<file path="src/rtl/scanner_pkg.sv">
// Shared state encodings for the scanner channel array.
package scanner_pkg;
  localparam int ST_W = 3;

  typedef enum logic [ST_W-1:0] {
    LOW_POWER = 3'b000,
    STANDBY   = 3'b001,
    SCANNING  = 3'b010,
    IDLE      = 3'b011,
    XFERRING  = 3'b100,
    FLUSHING  = 3'b101
  } scan_st_e;
endpackage

</file>
<file path="src/rtl/scanner_channel.sv">
// One scanner channel: lifecycle FSM and progress counter.
module scanner_channel
  import scanner_pkg::*;
#(
  parameter int PROG_W   = 4,
  parameter int PROG_MAX = 10,
  parameter int WAKE_AT  = 8
) (
  input  logic              clk,
  input  logic              reset,
  input  logic              i_wake,
  input  logic              i_handoff,
  input  logic              i_launch,
  input  logic              i_grant,
  input  logic              i_flush_req,
  output scan_st_e          o_state,
  output logic [PROG_W-1:0] o_prog,
  output logic              o_wake_out,
  output logic              o_done_out
);
  scan_st_e          r_state;
  logic [PROG_W-1:0] r_prog;

  always_ff @(posedge clk) begin
    if (reset) begin
      r_state <= LOW_POWER;
      r_prog  <= '0;
    end else begin
      case (r_state)
        LOW_POWER: begin
          if (i_launch) begin
            r_state <= SCANNING;
            r_prog  <= '0;
          end else if (i_wake) begin
            r_state <= STANDBY;
          end
        end
        STANDBY: begin
          if (i_handoff) begin
            r_state <= SCANNING;
            r_prog  <= '0;
          end
        end
        SCANNING: begin
          if (r_prog == PROG_W'(PROG_MAX)) r_state <= IDLE;
          else                             r_prog  <= r_prog + PROG_W'(1);
        end
        IDLE: begin
          if (i_grant)          r_state <= XFERRING;
          else if (i_flush_req) r_state <= FLUSHING;
        end
        XFERRING: begin
          if (r_prog == '0) r_state <= LOW_POWER;
          else              r_prog  <= r_prog - PROG_W'(1);
        end
        FLUSHING: begin
          // Step by two but land exactly on zero for odd counts.
          if (r_prog == '0)                r_state <= LOW_POWER;
          else if (r_prog < PROG_W'(2))    r_prog  <= '0;
          else                             r_prog  <= r_prog - PROG_W'(2);
        end
        default: begin
          r_state <= LOW_POWER;
          r_prog  <= '0;
        end
      endcase
    end
  end

  assign o_state    = r_state;
  assign o_prog     = r_prog;
  assign o_wake_out = (r_state == SCANNING) && (r_prog == PROG_W'(WAKE_AT));
  assign o_done_out = (r_state == SCANNING) && (r_prog == PROG_W'(PROG_MAX));
endmodule

</file>
<file path="src/rtl/scanner_array_ctrl.sv">
// Ring of scanner channels: launch select, scan handoff, overrun detect and
// round-robin arbitration of the shared transfer bus.
module scanner_array_ctrl
  import scanner_pkg::*;
#(
  parameter int NUM_SCAN = 2,
  parameter int PROG_W   = 4,
  parameter int PROG_MAX = 10,
  parameter int WAKE_AT  = 8
) (
  input  logic                       clk,
  input  logic                       reset,
  input  logic                       i_start,
  input  logic [NUM_SCAN-1:0]        i_xfer_req,
  input  logic [NUM_SCAN-1:0]        i_flush_req,
  output logic [ST_W*NUM_SCAN-1:0]   o_state,
  output logic [PROG_W*NUM_SCAN-1:0] o_prog,
  output logic [NUM_SCAN-1:0]        o_xfer_grant,
  output logic                       o_active,
  output logic                       o_overrun
);
  localparam int PTR_W = $clog2(NUM_SCAN);

  scan_st_e            w_st [NUM_SCAN];
  logic [NUM_SCAN-1:0] w_wake, w_done, w_launch, w_grant, w_cand, w_ovr_ch;
  logic [NUM_SCAN-1:0] w_is_scan, w_is_stby, w_is_lp, w_is_xfer;
  logic [PTR_W-1:0]    r_ptr, w_ptr_nxt, w_idx;
  logic                r_overrun;

  for (genvar g = 0; g < NUM_SCAN; g++) begin : g_ch
    localparam int PRED = (g + NUM_SCAN - 1) % NUM_SCAN;
    localparam int SUCC = (g + 1) % NUM_SCAN;

    scanner_channel #(
      .PROG_W  (PROG_W),
      .PROG_MAX(PROG_MAX),
      .WAKE_AT (WAKE_AT)
    ) u_ch (
      .clk        (clk),
      .reset      (reset),
      .i_wake     (w_wake[PRED]),
      .i_handoff  (w_done[PRED]),
      .i_launch   (w_launch[g]),
      .i_grant    (w_grant[g]),
      .i_flush_req(i_flush_req[g] & ~i_xfer_req[g]),
      .o_state    (w_st[g]),
      .o_prog     (o_prog[PROG_W*g +: PROG_W]),
      .o_wake_out (w_wake[g]),
      .o_done_out (w_done[g])
    );

    assign o_state[ST_W*g +: ST_W] = w_st[g];
    assign w_is_scan[g] = (w_st[g] == SCANNING);
    assign w_is_stby[g] = (w_st[g] == STANDBY);
    assign w_is_lp[g]   = (w_st[g] == LOW_POWER);
    assign w_is_xfer[g] = (w_st[g] == XFERRING);
    assign w_cand[g]    = (w_st[g] == IDLE) & i_xfer_req[g];
    // Handoff fails when the successor was not waiting in STANDBY.
    assign w_ovr_ch[g]  = w_done[g] & (w_st[SUCC] != STANDBY);
  end

  // Lowest-index LOW_POWER channel wins; descending overwrite keeps the lowest.
  always_comb begin
    w_launch = '0;
    if (i_start && !(|w_is_scan) && !(|w_is_stby))
      for (int i = NUM_SCAN - 1; i >= 0; i--)
        if (w_is_lp[i]) w_launch = NUM_SCAN'(1) << i;
  end

  always_comb begin
    w_grant   = '0;
    w_ptr_nxt = r_ptr;
    w_idx     = '0;
    if (!(|w_is_xfer))
      for (int k = NUM_SCAN - 1; k >= 0; k--) begin
        w_idx = PTR_W'((int'(r_ptr) + k) % NUM_SCAN);
        if (w_cand[w_idx]) begin
          w_grant        = '0;
          w_grant[w_idx] = 1'b1;
          w_ptr_nxt      = PTR_W'((int'(w_idx) + 1) % NUM_SCAN);
        end
      end
  end

  always_ff @(posedge clk) begin
    if (reset) begin
      r_ptr     <= '0;
      r_overrun <= 1'b0;
    end else begin
      r_overrun <= |w_ovr_ch;
      if (|w_grant) r_ptr <= w_ptr_nxt;
    end
  end

  assign o_xfer_grant = w_is_xfer;
  assign o_active     = |w_is_scan;
  assign o_overrun    = r_overrun;
endmodule

</file>
<file path="config.mk">
export PLATFORM = asap7
export DESIGN_NAME = scanner_array_ctrl
export DESIGN_NICKNAME = d
export VERILOG_FILES = /design/src/rtl/scanner_pkg.sv /design/src/rtl/scanner_channel.sv /design/src/rtl/scanner_array_ctrl.sv
export SDC_FILE = /design/constraint.sdc
export NUM_CORES = 1
export LEC_CHECK = 0
export BUFFER_PORTS_ARGS = -buffer_cell BUFx4_ASAP7_75t_R
export CORE_MARGIN = 1.5
export CORE_UTILIZATION = 45
export CORNER = TC
export CTS_CLUSTER_SIZE = 24
export DETAILED_ROUTE_END_ITERATION = 10
export GPL_TIMING_DRIVEN = 0
export PLACE_DENSITY = 0.67
export SLEW_MARGIN = 5
export SYNTH_ARGS = -nofsm -noshare
export SYNTH_HDL_FRONTEND = slang
export SYNTH_SLANG_ARGS = --single-unit
</file>
<file path="constraint.sdc">
# times in ps, capacitances in fF
create_clock -name clk -period 400 [get_ports clk]
set_input_delay 80 -clock clk [delete_from_list [all_inputs] [get_ports clk]]
set_output_delay 80 -clock clk [all_outputs]
set_load 0.5 [all_outputs]
</file>
; ---- Yosys cells after proc, flatten, opt, wreduce, memory -nomap -nowiden
; Cells that the tools add are included.
[totals]
reg_bits = 16
inputBits = 7
out_inout_bits = 18
[op_classes]
add_sub_neg = 8
n_lt_le_gt_ge = 6
n_eq_ne = 34
muxes = 46
bitwise = 11
reduce_logical = 27
[op_table]
columns = cell, count
row1 = 2-to-1 mux 4 bit, 12
row2 = one-hot mux 4 bit (6 select lines), 2
row3 = 2-to-1 mux 3 bit, 14
row4 = one-hot mux 3 bit (5 select lines), 2
row5 = inequality test 2 bit (second input constant), 11
row6 = == test 4 bit (second input constant), 4
row7 = OR reduction 2 bit, 7
row8 = == test 3 x 2 -> 1 bit (second input constant), 4
row9 = == test 3 bit (second input constant), 4
row10 = 2-to-1 mux 2 bit, 6
row11 = AND reduction 6 bit, 2
row12 = AND reduction 5 bit, 2
row13 = inequality test 3 x 2 -> 1 bit (second input constant), 3
row14 = adder 4 x 1 -> 4 bit (second input constant), 2
row15 = logical AND 1 bit, 8
row16 = zero test 4 bit, 2
row17 = < comparator 4 x 2 -> 1 bit (second input constant), 2
row18 = 2-to-1 mux 1 bit, 8
row19 = subtractor 4 x 1 -> 4 bit (second input constant), 2
row20 = subtractor 4 x 2 -> 4 bit (second input constant), 2
row21 = AND 1 bit, 6
row22 = == test 3 x 1 -> 1 bit (second input constant), 2
row23 = zero test 3 bit, 2
row24 = inequality test 2 x 1 -> 1 bit (second input constant), 3
row25 = other kinds (10), 20

; ---- Logic depth before layout (Yosys ltp)
; Gate-level depths: netlist of run 1.
[logic_depth]
word_depth = 10
mapped_depth = 10

; ---- Modules after synthesis
; Synthesis of run 1 repeated with hierarchy kept, for this count alone.
[hier_totals]
hier_cells = 209
hier_area_um2 = 23.751
[by_module_without_submodules]
columns = mod, n_inst, cells_per_inst, area_per_inst_um2
row1 = scanner_channel (g_ch[0].u_ch), 1, 87, 10.352
row2 = scanner_channel (g_ch[1].u_ch), 1, 85, 9.783
row3 = scanner_array_ctrl, 1, 37, 3.616

; ---- Worst setup path before layout of run 1
; OpenSTA, ideal clock, no wires.
[synth_timing]
kind = reg2reg
start = register g_ch[1].u_ch.r_state[0]
end = register g_ch[1].u_ch.r_prog[2]
arrival_time_ps = 304.4
slack_ps = 88.8
path_stages_with_launch = 10
path_buffers = 0
synth_period_minus_slack_ps = 311.2
path_cell_list = DFFHQNx1 INVx2 OR3x1 INVx2 FAx1 XNOR2x2 NAND2x1 OA211x2 AO21x1 OA211x2
[synth_via]
elab_chain_cells = 8
elab_cells_between_ends = 23
classes_between = eq/ne: 10 / mux: 4 / bitwise: 1 / reduce/logical: 8
[synth_lines]
columns = element, line_no
row1 = "start, declared", scanner_channel.sv:21  ; scan_st_e r_state;
row2 = "start signal, assigned", scanner_channel.sv:26  ; r_state <= LOW_POWER;
row3 = "start signal, assigned", scanner_channel.sv:32  ; r_state <= SCANNING;
row4 = "start signal, assigned", scanner_channel.sv:35  ; r_state <= STANDBY;
row5 = == test 3 x 2 -> 1 bit, "scanner_channel.sv:29, scanner_array_ctrl.sv:53"
row6 = OR reduction 2 bit, scanner_array_ctrl.sv:65  ; if (i_start && !(|w_is_scan) && !(|w_is_stby))
row7 = zero test 1 bit, scanner_array_ctrl.sv:65
row8 = logical AND 1 bit (2 in a row), scanner_array_ctrl.sv:65
row9 = 2-to-1 mux 2 bit, scanner_array_ctrl.sv:65
row10 = inequality test 2 bit (no source line), n/a
row11 = AND reduction 6 bit (no source line), n/a
row12 = "end signal, assigned", scanner_channel.sv:46  ; else r_prog <= r_prog + PROG_W'(1);
row13 = "end signal, assigned", scanner_channel.sv:54  ; else r_prog <= r_prog - PROG_W'(1);
row14 = "end signal, assigned", scanner_channel.sv:60  ; else r_prog <= r_prog - PROG_W'(2);
row15 = "end, declared", scanner_channel.sv:22  ; logic [PROG_W-1:0] r_prog;
; Parallel ways exist; a longest one is shown, timed or not.
; A chain may end at the register's enable or synchronous reset.

; ---- Worst setup path after layout of run 1
; Same ends and word-level chain as after synthesis.

==> results summary, run 1 <==
The global-route wire length before repair is 836 um. The flow ran to the end, and the final reports show no timing, DRC or antenna violations. In this run the critical register-to-register path is captured at g_ch[1].u_ch.o_prog[2]. For hold timing, the worst endpoint is g_ch[0].u_ch.o_prog[0]. The number of setup buffers added after CTS came out at 0. The number of core rows came out at 25.

The remaining routing DRC violations is 0. CTS built an H-tree with a depth of 1. The TritonCTS buffer count came out at 3.

The pin count of the biggest net entering global routing is 11. At the pin with the least slew margin, the transition time is around 78 ps. The number of clock sinks came out at 16. The number of antenna diodes in the final layout is 0. The congestion estimate from routability-driven global placement came to 0.487. The placeable core area is roughly 48 um^2.

The average instance in the mapped netlist occupies 0.115 um^2. The compound-gate portion of the synthesized area came out at 0.270. The aggregate global-route resource usage is 0.0633.

By startpoint and endpoint, the worst setup path is classified as reg -> reg. Buffers inserted to repair hold after CTS numbered 0. The signal arrival time at the worst endpoint is 381 ps.

The post-synthesis instance area is roughly 23 um^2. After synthesis, the largest family of logic cells by area is simple AND/OR/NAND/NOR gates. The die footprint came out at between 100 and 150 um^2. The via density per instance is 7.00. The number of global-route vias before repair came to roughly 1,800. The required time of the critical path is 449 ps. The share of the synthesized netlist area taken by xor and xnor gates is 0.0280.

Counting instances, the worst hold path has a depth of 2. The clock slew at the register clock pins of the worst setup and hold paths is ~34 ps. STA classifies the critical path endpoint as a register.

For the final database, setup skew stands at 3.75 ps. The number of warning messages in the yosys log is 1. The depth of the worst register-to-register path is 9. The min-delay analysis places its worst path in the category in -> reg. Setup repair after global routing left no endpoint under its margin. Before antenna repair, the detailed router went through 3 iterations. The clock passes through at most 2 buffers.

The peak supply drop came out at between 2 and 3 mV. The power density of the placed cells came out at 14,000 mW/mm^2. The async set or reset register ratio after synthesis is 0. The number of nets still failing antenna checks after routing is 0.

The post-layout utilization of the core came out at 0.567. The startpoint identified for the worst register-to-register timing path is g_ch[1].u_ch.o_state[0]. Measured against its own limit, the worst slew margin works out to 0.755. In this run the tool buffered the top-level ports with 23 buffer cells.

The mean routed wirelength per cell is 1.86 um. The flip-flop and latch count after synthesis is 16. TritonCTS built the clock tree. The number of I/O pins came out at 25.

STA classifies the critical path startpoint as a register. The sum of routed wire length over all layers came out at 515 um. The fraction of layout instances using a drive strength above 1 is 0.449. In this run the most critical hold path is launched from reset. The synthesis-to-layout area growth is 18.1%. The number of distinct library cells after synthesis is 42.

The die height came out at 10.1 um. The slack of the worst reg-to-reg path came out at 68 ps. The number of failing setup endpoints in the final timing report is 0.

The portion of the post-synthesis area used by sequential elements came out at 0.204. In the final timing run, aggregate negative setup slack is 0 ps. The gate count after technology mapping came out at 200. The tool flagged a number of max-cap violations equal to 0. The simple-gate share of the synthesized area is 0.340. The timing-limited maximum frequency is between 3000 and 4000 MHz.

The minimum period implied by the final worst setup slack is about 330 ps. CTS placed an instance of BUFx2_ASAP7_75t_R at the clock tree root. Detailed routing inserted a total of between 1,500 and 2,000 vias. The die extent in x came out at ~10 um. The violation count after the first detailed-routing iteration came out at 32. The number of failing hold endpoints at the final stage came to 0. The final clock period utilization by the worst path came out at 0.830.

The number of cells upsized or downsized after cts is 0. The source-to-sink clock delay at the later pin of the worst-skew pair came out at 46 ps. Counting every net in the synthesized netlist gives 209. The adder and majority cell fraction of the synthesized area is 0.0178. The max-slew violation total from the final report came to 0. The number of nets in the layout came out at 237. The maximum fanout count along the critical path is 9.

The leakage power came out at 27.3 nW. The HPWL after detailed placement came out at 404 um. The effective utilization at floorplan came out at 0.480.

In the synthesized netlist the dominant register cell turns out to be DFFHQNx1_ASAP7_75t_R. The final global-route overflow total came out at 0.
-- layer usage --
metal	track usage	share of wire	wire [um]	vias up
M1	-	-	-	760
M2	0.152	0.41	212	1045
M3	0.118	0.46	238	121
M4	0.0234	0.10	54	14
M5	0.0125	0.019	10	0
M6	0	0	0	0
M7	0	0	0	-
-- area by class of cell --
type	instances	area (um^2)
fill	271	20.7
multi-input combinational	142	15.0
sequential	16	4.67
timing repair buffer	23	2.35
buffer	15	1.66
inverter	27	1.56
tap	50	1.46
clock buffer	4	0.335
-- power breakdown --
group	switching [W]	internal [W]
Clock	0.0000174	0.0000123
Sequential	0.0000114	0.0000664
Combinational	0.000131	0.000140
Total	0.000160	0.000219
-- flip-flops by register name, summed over array words and instances, names as in the netlist --
signal,count
g_ch.u_ch.o_prog,8
g_ch.u_ch.o_state,6
o_overrun,1
r_ptr,1
-- cells in the mapped netlist, drive strengths merged (4+ instances only) --
cell type / number / area [um^2]
AND2: 11 / 0.962
NAND2: 16 / 1.40
AND4: 6 / 0.656
OA211: 12 / 1.40
OA21: 9 / 0.919
BUF: 15 / 1.66
OR3: 10 / 0.875
AO21: 10 / 0.889
DFFHQN: 16 / 4.67
OR2: 4 / 0.350
INV: 27 / 1.56
AND3: 14 / 1.24
AOI21: 5 / 0.583
NOR2: 8 / 0.700
OR4: 12 / 1.22
-- per-stage QoR --
| stage | power (W) | setup WS, ps | cells | area [um^2] | hold WS [ps] |
|---|---|---|---|---|---|
| 6_report | 0.000379 | 68.0 | 277 | 27.1 | 40.5 |
| 5_1_grt | 0.000395 | 57.1 | 277 | 27.1 | 39.2 |
| 4_1_cts | 0.000380 | 68.7 | 277 | 27.1 | 40.1 |
| 3_5_place_dp | 0.000351 | 69.3 | 273 | 26.7 | 80.4 |
| 3_3_place_gp | 0.000349 | 72.1 | 273 | 26.7 | 79.6 |
| 2_1_floorplan | 0.000308 | 88.8 | 200 | 22.9 | 77.7 |
-- logic make-up (layout without fill, tap and decap cells) --
kind of cell             after synthesis  count (layout)
AND/OR/NAND/NOR                       84              84
AO/OA/AOI/OAI                         52              52
buffers and inverters                 42              69
flip-flops                            16              16
XOR/XNOR                               4               4
adder cells (fa/ha/maj)                2               2
-- critical path, stage by stage, from the launching register on --
cell,delay (ps)
DFFHQNx1_ASAP7_75t_R,74
INVx2_ASAP7_75t_R,27
OR3x1_ASAP7_75t_R,48
INVx2_ASAP7_75t_R,27
FAx1_ASAP7_75t_R,25
XNOR2x2_ASAP7_75t_R,37
NAND2x1_ASAP7_75t_R,9
OA211x2_ASAP7_75t_R,35
AO21x1_ASAP7_75t_R,22
OA211x2_ASAP7_75t_R,30
-- worst max path at each step --
stage / end / cells after the start / start
detailed placement: g_ch[1].u_ch.o_prog[2] / 9 / g_ch[1].u_ch.o_state[0]
finish: g_ch[1].u_ch.o_prog[2] / 9 / g_ch[1].u_ch.o_state[0]
global placement: g_ch[1].u_ch.o_prog[2] / 9 / g_ch[1].u_ch.o_state[0]
global route: g_ch[1].u_ch.o_prog[2] / 9 / g_ch[1].u_ch.o_state[0]
CTS: g_ch[1].u_ch.o_prog[2] / 9 / g_ch[1].u_ch.o_state[0]
floorplan: g_ch[1].u_ch.o_prog[2] / 9 / g_ch[1].u_ch.o_state[0]
-- cells in the final DEF (no fill, tap or decap), types with 2 or more instances in the layout --
cell type             synthesis  routed
OR3x1_ASAP7_75t_R            10      10
AO32x1_ASAP7_75t_R            3       3
INVx1_ASAP7_75t_R            17      17
OAI21x1_ASAP7_75t_R           3       3
INVx2_ASAP7_75t_R             5       5
AO21x1_ASAP7_75t_R            9       9
AND5x1_ASAP7_75t_R            2       2
AND2x2_ASAP7_75t_R           11      11
OA211x2_ASAP7_75t_R          12      12
AOI211x1_ASAP7_75t_R          2       2
AO211x2_ASAP7_75t_R           2       2
BUFx4_ASAP7_75t_R             0      23
OA21x2_ASAP7_75t_R            9       9
AND3x1_ASAP7_75t_R           13      13
NAND2x1_ASAP7_75t_R          16      16
BUFx3_ASAP7_75t_R             6       6
FAx1_ASAP7_75t_R              2       2
AND4x2_ASAP7_75t_R            3       3
BUFx4f_ASAP7_75t_R            1       2
AND4x1_ASAP7_75t_R            3       3
NOR2x1_ASAP7_75t_R            8       8
XNOR2x2_ASAP7_75t_R           3       3
AOI21x1_ASAP7_75t_R           5       5
OR4x1_ASAP7_75t_R            12      12
BUFx2_ASAP7_75t_R             2       5
DFFHQNx1_ASAP7_75t_R         16      16
BUFx6f_ASAP7_75t_R            6       6
OR2x2_ASAP7_75t_R             4       4
Note: power is estimated with default switching activity, not from simulation.
==> run 2, diff against run 1 <==
- PLACE_DENSITY: 0.67 -> 0.69
- clock period: 400 -> 277 ps (I/O delays scaled with it)
==> run 2 against run 1 <==
The flow now finishes with violations (negative setup slack). Clock power increased by 17%. Sequential share of layout area decreased by 1.8 points. Maximum frequency increased by 14%. Combinational power increased by 76%. Flip-flop and latch count unchanged. Cell count increased by 11%. Cell area increased by 12%. Setup slack got worse by 82 ps. Die area unchanged. Via count increased by 10%. Utilization increased by 7.1 points. Highest routed layer unchanged.
==> results summary, run 2 (synthesis results as in run 1) <==
The number of global-route vias before repair is 1,907. The signal arrival time at the worst endpoint came out at 324 ps. In this run the power density over the cells is roughly 21,000 mW/mm^2. The number of inserted diodes is 0. The pin count of the biggest net entering global routing came out at 11. Max-cap violations in this run came to 0. The die extent in x is 10.1 um. The number of core rows came out at 25.

The placeable core area came out at ~48 um^2. The max-slew violation total from the final report is 0. After detailed routing, the average wire length per cell comes to 1.88 um. For the worst-skew pair, the clock arrives at the later sink with an insertion delay of 45 ps. The worst hold slack after final layout came out at 16.5 ps. Of the cells placed in the final design, the portion with a size suffix greater than 1 is 0.543. Routability-driven placement finished with a final weighted congestion of 0.507. In this run the clock root is driven by a BUFx2_ASAP7_75t_R. The run finished, with violations left. The detailed router put a total of 225 um of wire on M2. The area growth from synthesis to layout is 32.8%. The final worst setup slack came out at -13.6 ps. The wire length on M3 came out at 284 um. Summed over all failing endpoints, the final setup total negative slack is -104 ps. The number of failing hold endpoints at the final stage came out at 0.

The longest clock path from root to sink contains 2 buffers. For this run, design rule violations remaining after detail routing come to 0. STA classifies the critical path endpoint as a register. In the global route stage, overall resource usage came out at 0.0676.

The routed design could run at a clock period as short as 291 ps. In this run the worst setup path terminates at g_ch[0].u_ch.o_prog[0]. The final global-route overflow total came out at 0. The endpoint of the lowest-slack register-to-register path is g_ch[0].u_ch.o_prog[0]. The required time of the critical path came out at roughly 310 ps. The routed layout has 2,136 vias. CTS built an H-tree with a depth of 1.

After detailed routing, the number of vias per cell comes to 6.94. The die footprint is 103 um^2. The total area of sequential cells came out at between 4 and 5 um^2. The HPWL after detailed placement is 407 um. The leakage power is 34.2 nW. The transition time at the pin with the least slew margin came out at 54.8 ps.

The first detailed-routing pass took 4 iterations. The start point of the critical path is g_ch[1].u_ch.o_state[0]. The global-route wire length before repair is roughly 900 um. The number of failing setup endpoints in the final timing report came out at 12. The flip-flop count of the largest register after layout came out at 8. The count of port buffers added during placement came out at 23. Static timing analysis puts the maximum clock frequency at between 3000 and 4000 MHz. The number of nets still failing antenna checks after routing came out at 0. The pre-CTS setup slack is -55.4 ps.

The worst hold path belongs to the class in -> reg. The start of the worst register-to-register path is g_ch[1].u_ch.o_state[0]. Along the worst path, the maximum fanout reaches 8. The TritonCTS clock tree is done. The final clock skew came out at 3.63 ps. IR analysis of the VDD net gives a maximum drop of approximately 3.6 mV.

The worst setup path is launched from a register. The worst setup path is of the reg -> reg kind. The slack of the worst reg-to-reg path came out at -14 ps. The library cell used most frequently in the layout, excluding fill and tap cells, is BUFx3_ASAP7_75t_R.

The die height came out at 10.1 um. The effective utilization at floorplan came out at 0.480. The sum of routed wire length over all layers is 579 um.

At the end of the flow, the number of nets in the layout was 269. The number of clock sinks came out at 16. The non-filler instance count after layout is about 310.

In the layout the commonest cells are 35 x BUFx3_ASAP7_75t_R, 22 x BUFx4_ASAP7_75t_R, 16 x INVx1_ASAP7_75t_R. The clock slew at the register clock pins of the worst setup and hold paths is 32 ps. The combined area of the multi-input logic cells came out at 15.3 um^2.

Summing all placed instances gives a cell area of approximately 27 um^2. The routed length on M4 came out at about 62 um. Setup repair after global routing could not meet its margin everywhere. The violation count after the first detailed-routing iteration came out at 72.

Measured against its own limit, the worst slew margin works out to 0.829. The cell count after placement came out at about 270. The final reports fail on negative setup slack.

In the finished design, the share of the clock period the worst path needs comes to 1.05. The number of I/O pins came out at 25. The count of fill cells added during filler insertion came out at between 200 and 300. The post-route standard cell area excluding fillers is about 30 um^2. In this run, CTS created clock tree buffers numbering 3. The depth of the worst register-to-register path is 8.
[run 2: critical path: stages (launching register included)]
cell	delay [ps]
DFFHQNx1_ASAP7_75t_R	63
BUFx3_ASAP7_75t_R	29
XOR2x2_ASAP7_75t_R	28
AND2x4_ASAP7_75t_R	19
OA211x2_ASAP7_75t_R	33
OR4x1_ASAP7_75t_R	38
BUFx6f_ASAP7_75t_R	24
OR3x1_ASAP7_75t_R	30
AOI21x1_ASAP7_75t_R	13
[run 2: worst min-delay path by stage]
stage	to	slack (ps)	from	cells after the start
after floorplan	g_ch[0].u_ch.o_prog[0]	67	reset	2
after global placement	g_ch[0].u_ch.o_prog[0]	70	reset	2
after detailed placement	g_ch[0].u_ch.o_prog[0]	71	reset	2
after CTS	g_ch[0].u_ch.o_prog[0]	17	reset	2
after global routing	g_ch[0].u_ch.o_prog[0]	17	reset	2
final	g_ch[0].u_ch.o_prog[0]	17	reset	2
[run 2: where the power goes]
group	total, W	switching (W)	internal [W]
clock	0.0000348	0.0000234	0.0000113
sequential	0.000109	0.0000126	0.0000963
combinational	0.000480	0.000218	0.000262
total	0.000624	0.000254	0.000370
[run 2: area by class of cell]
cell class	instances	share of cell area
Sequential cell	16	0.154
Multi-Input combinational cell	142	0.503
Clock buffer	3	0.00719
Buffer	15	0.0613
Inverter	27	0.0522
Timing Repair Buffer	55	0.174
Tap cell	50	0.0479
[run 2: per-stage QoR]
step	power, W	utilization
floorplan	0.000446	-
global placement	0.000505	0.561
detailed placement	0.000509	0.561
CTS	0.000596	0.620
global route	0.000644	0.637
finish	0.000624	0.637
[run 2: metal layers]
| metal | vias up | GRT usage | part of all wire |
|---|---|---|---|
| M1 | 823 | - | - |
| M2 | 1134 | 0.160 | 0.39 |
| M3 | 166 | 0.136 | 0.49 |
| M4 | 13 | 0.0185 | 0.11 |
| M5 | 0 | 0.0104 | 0.014 |
| M6 | 0 | 0 | 0 |
| M7 | - | 0 | 0 |
[run 2: what timing repair did]
| action | 4_1_cts | 5_1_grt |
|---|---|---|
| endpoints found under the setup margin | 14 | 14 |
| gates resized for setup | 12 | 5 |
| hold buffers | 0 | 0 |
| pin swaps | 10 | 7 |
| setup buffers | 25 | 7 |
| gates cloned | 0 | 0 |
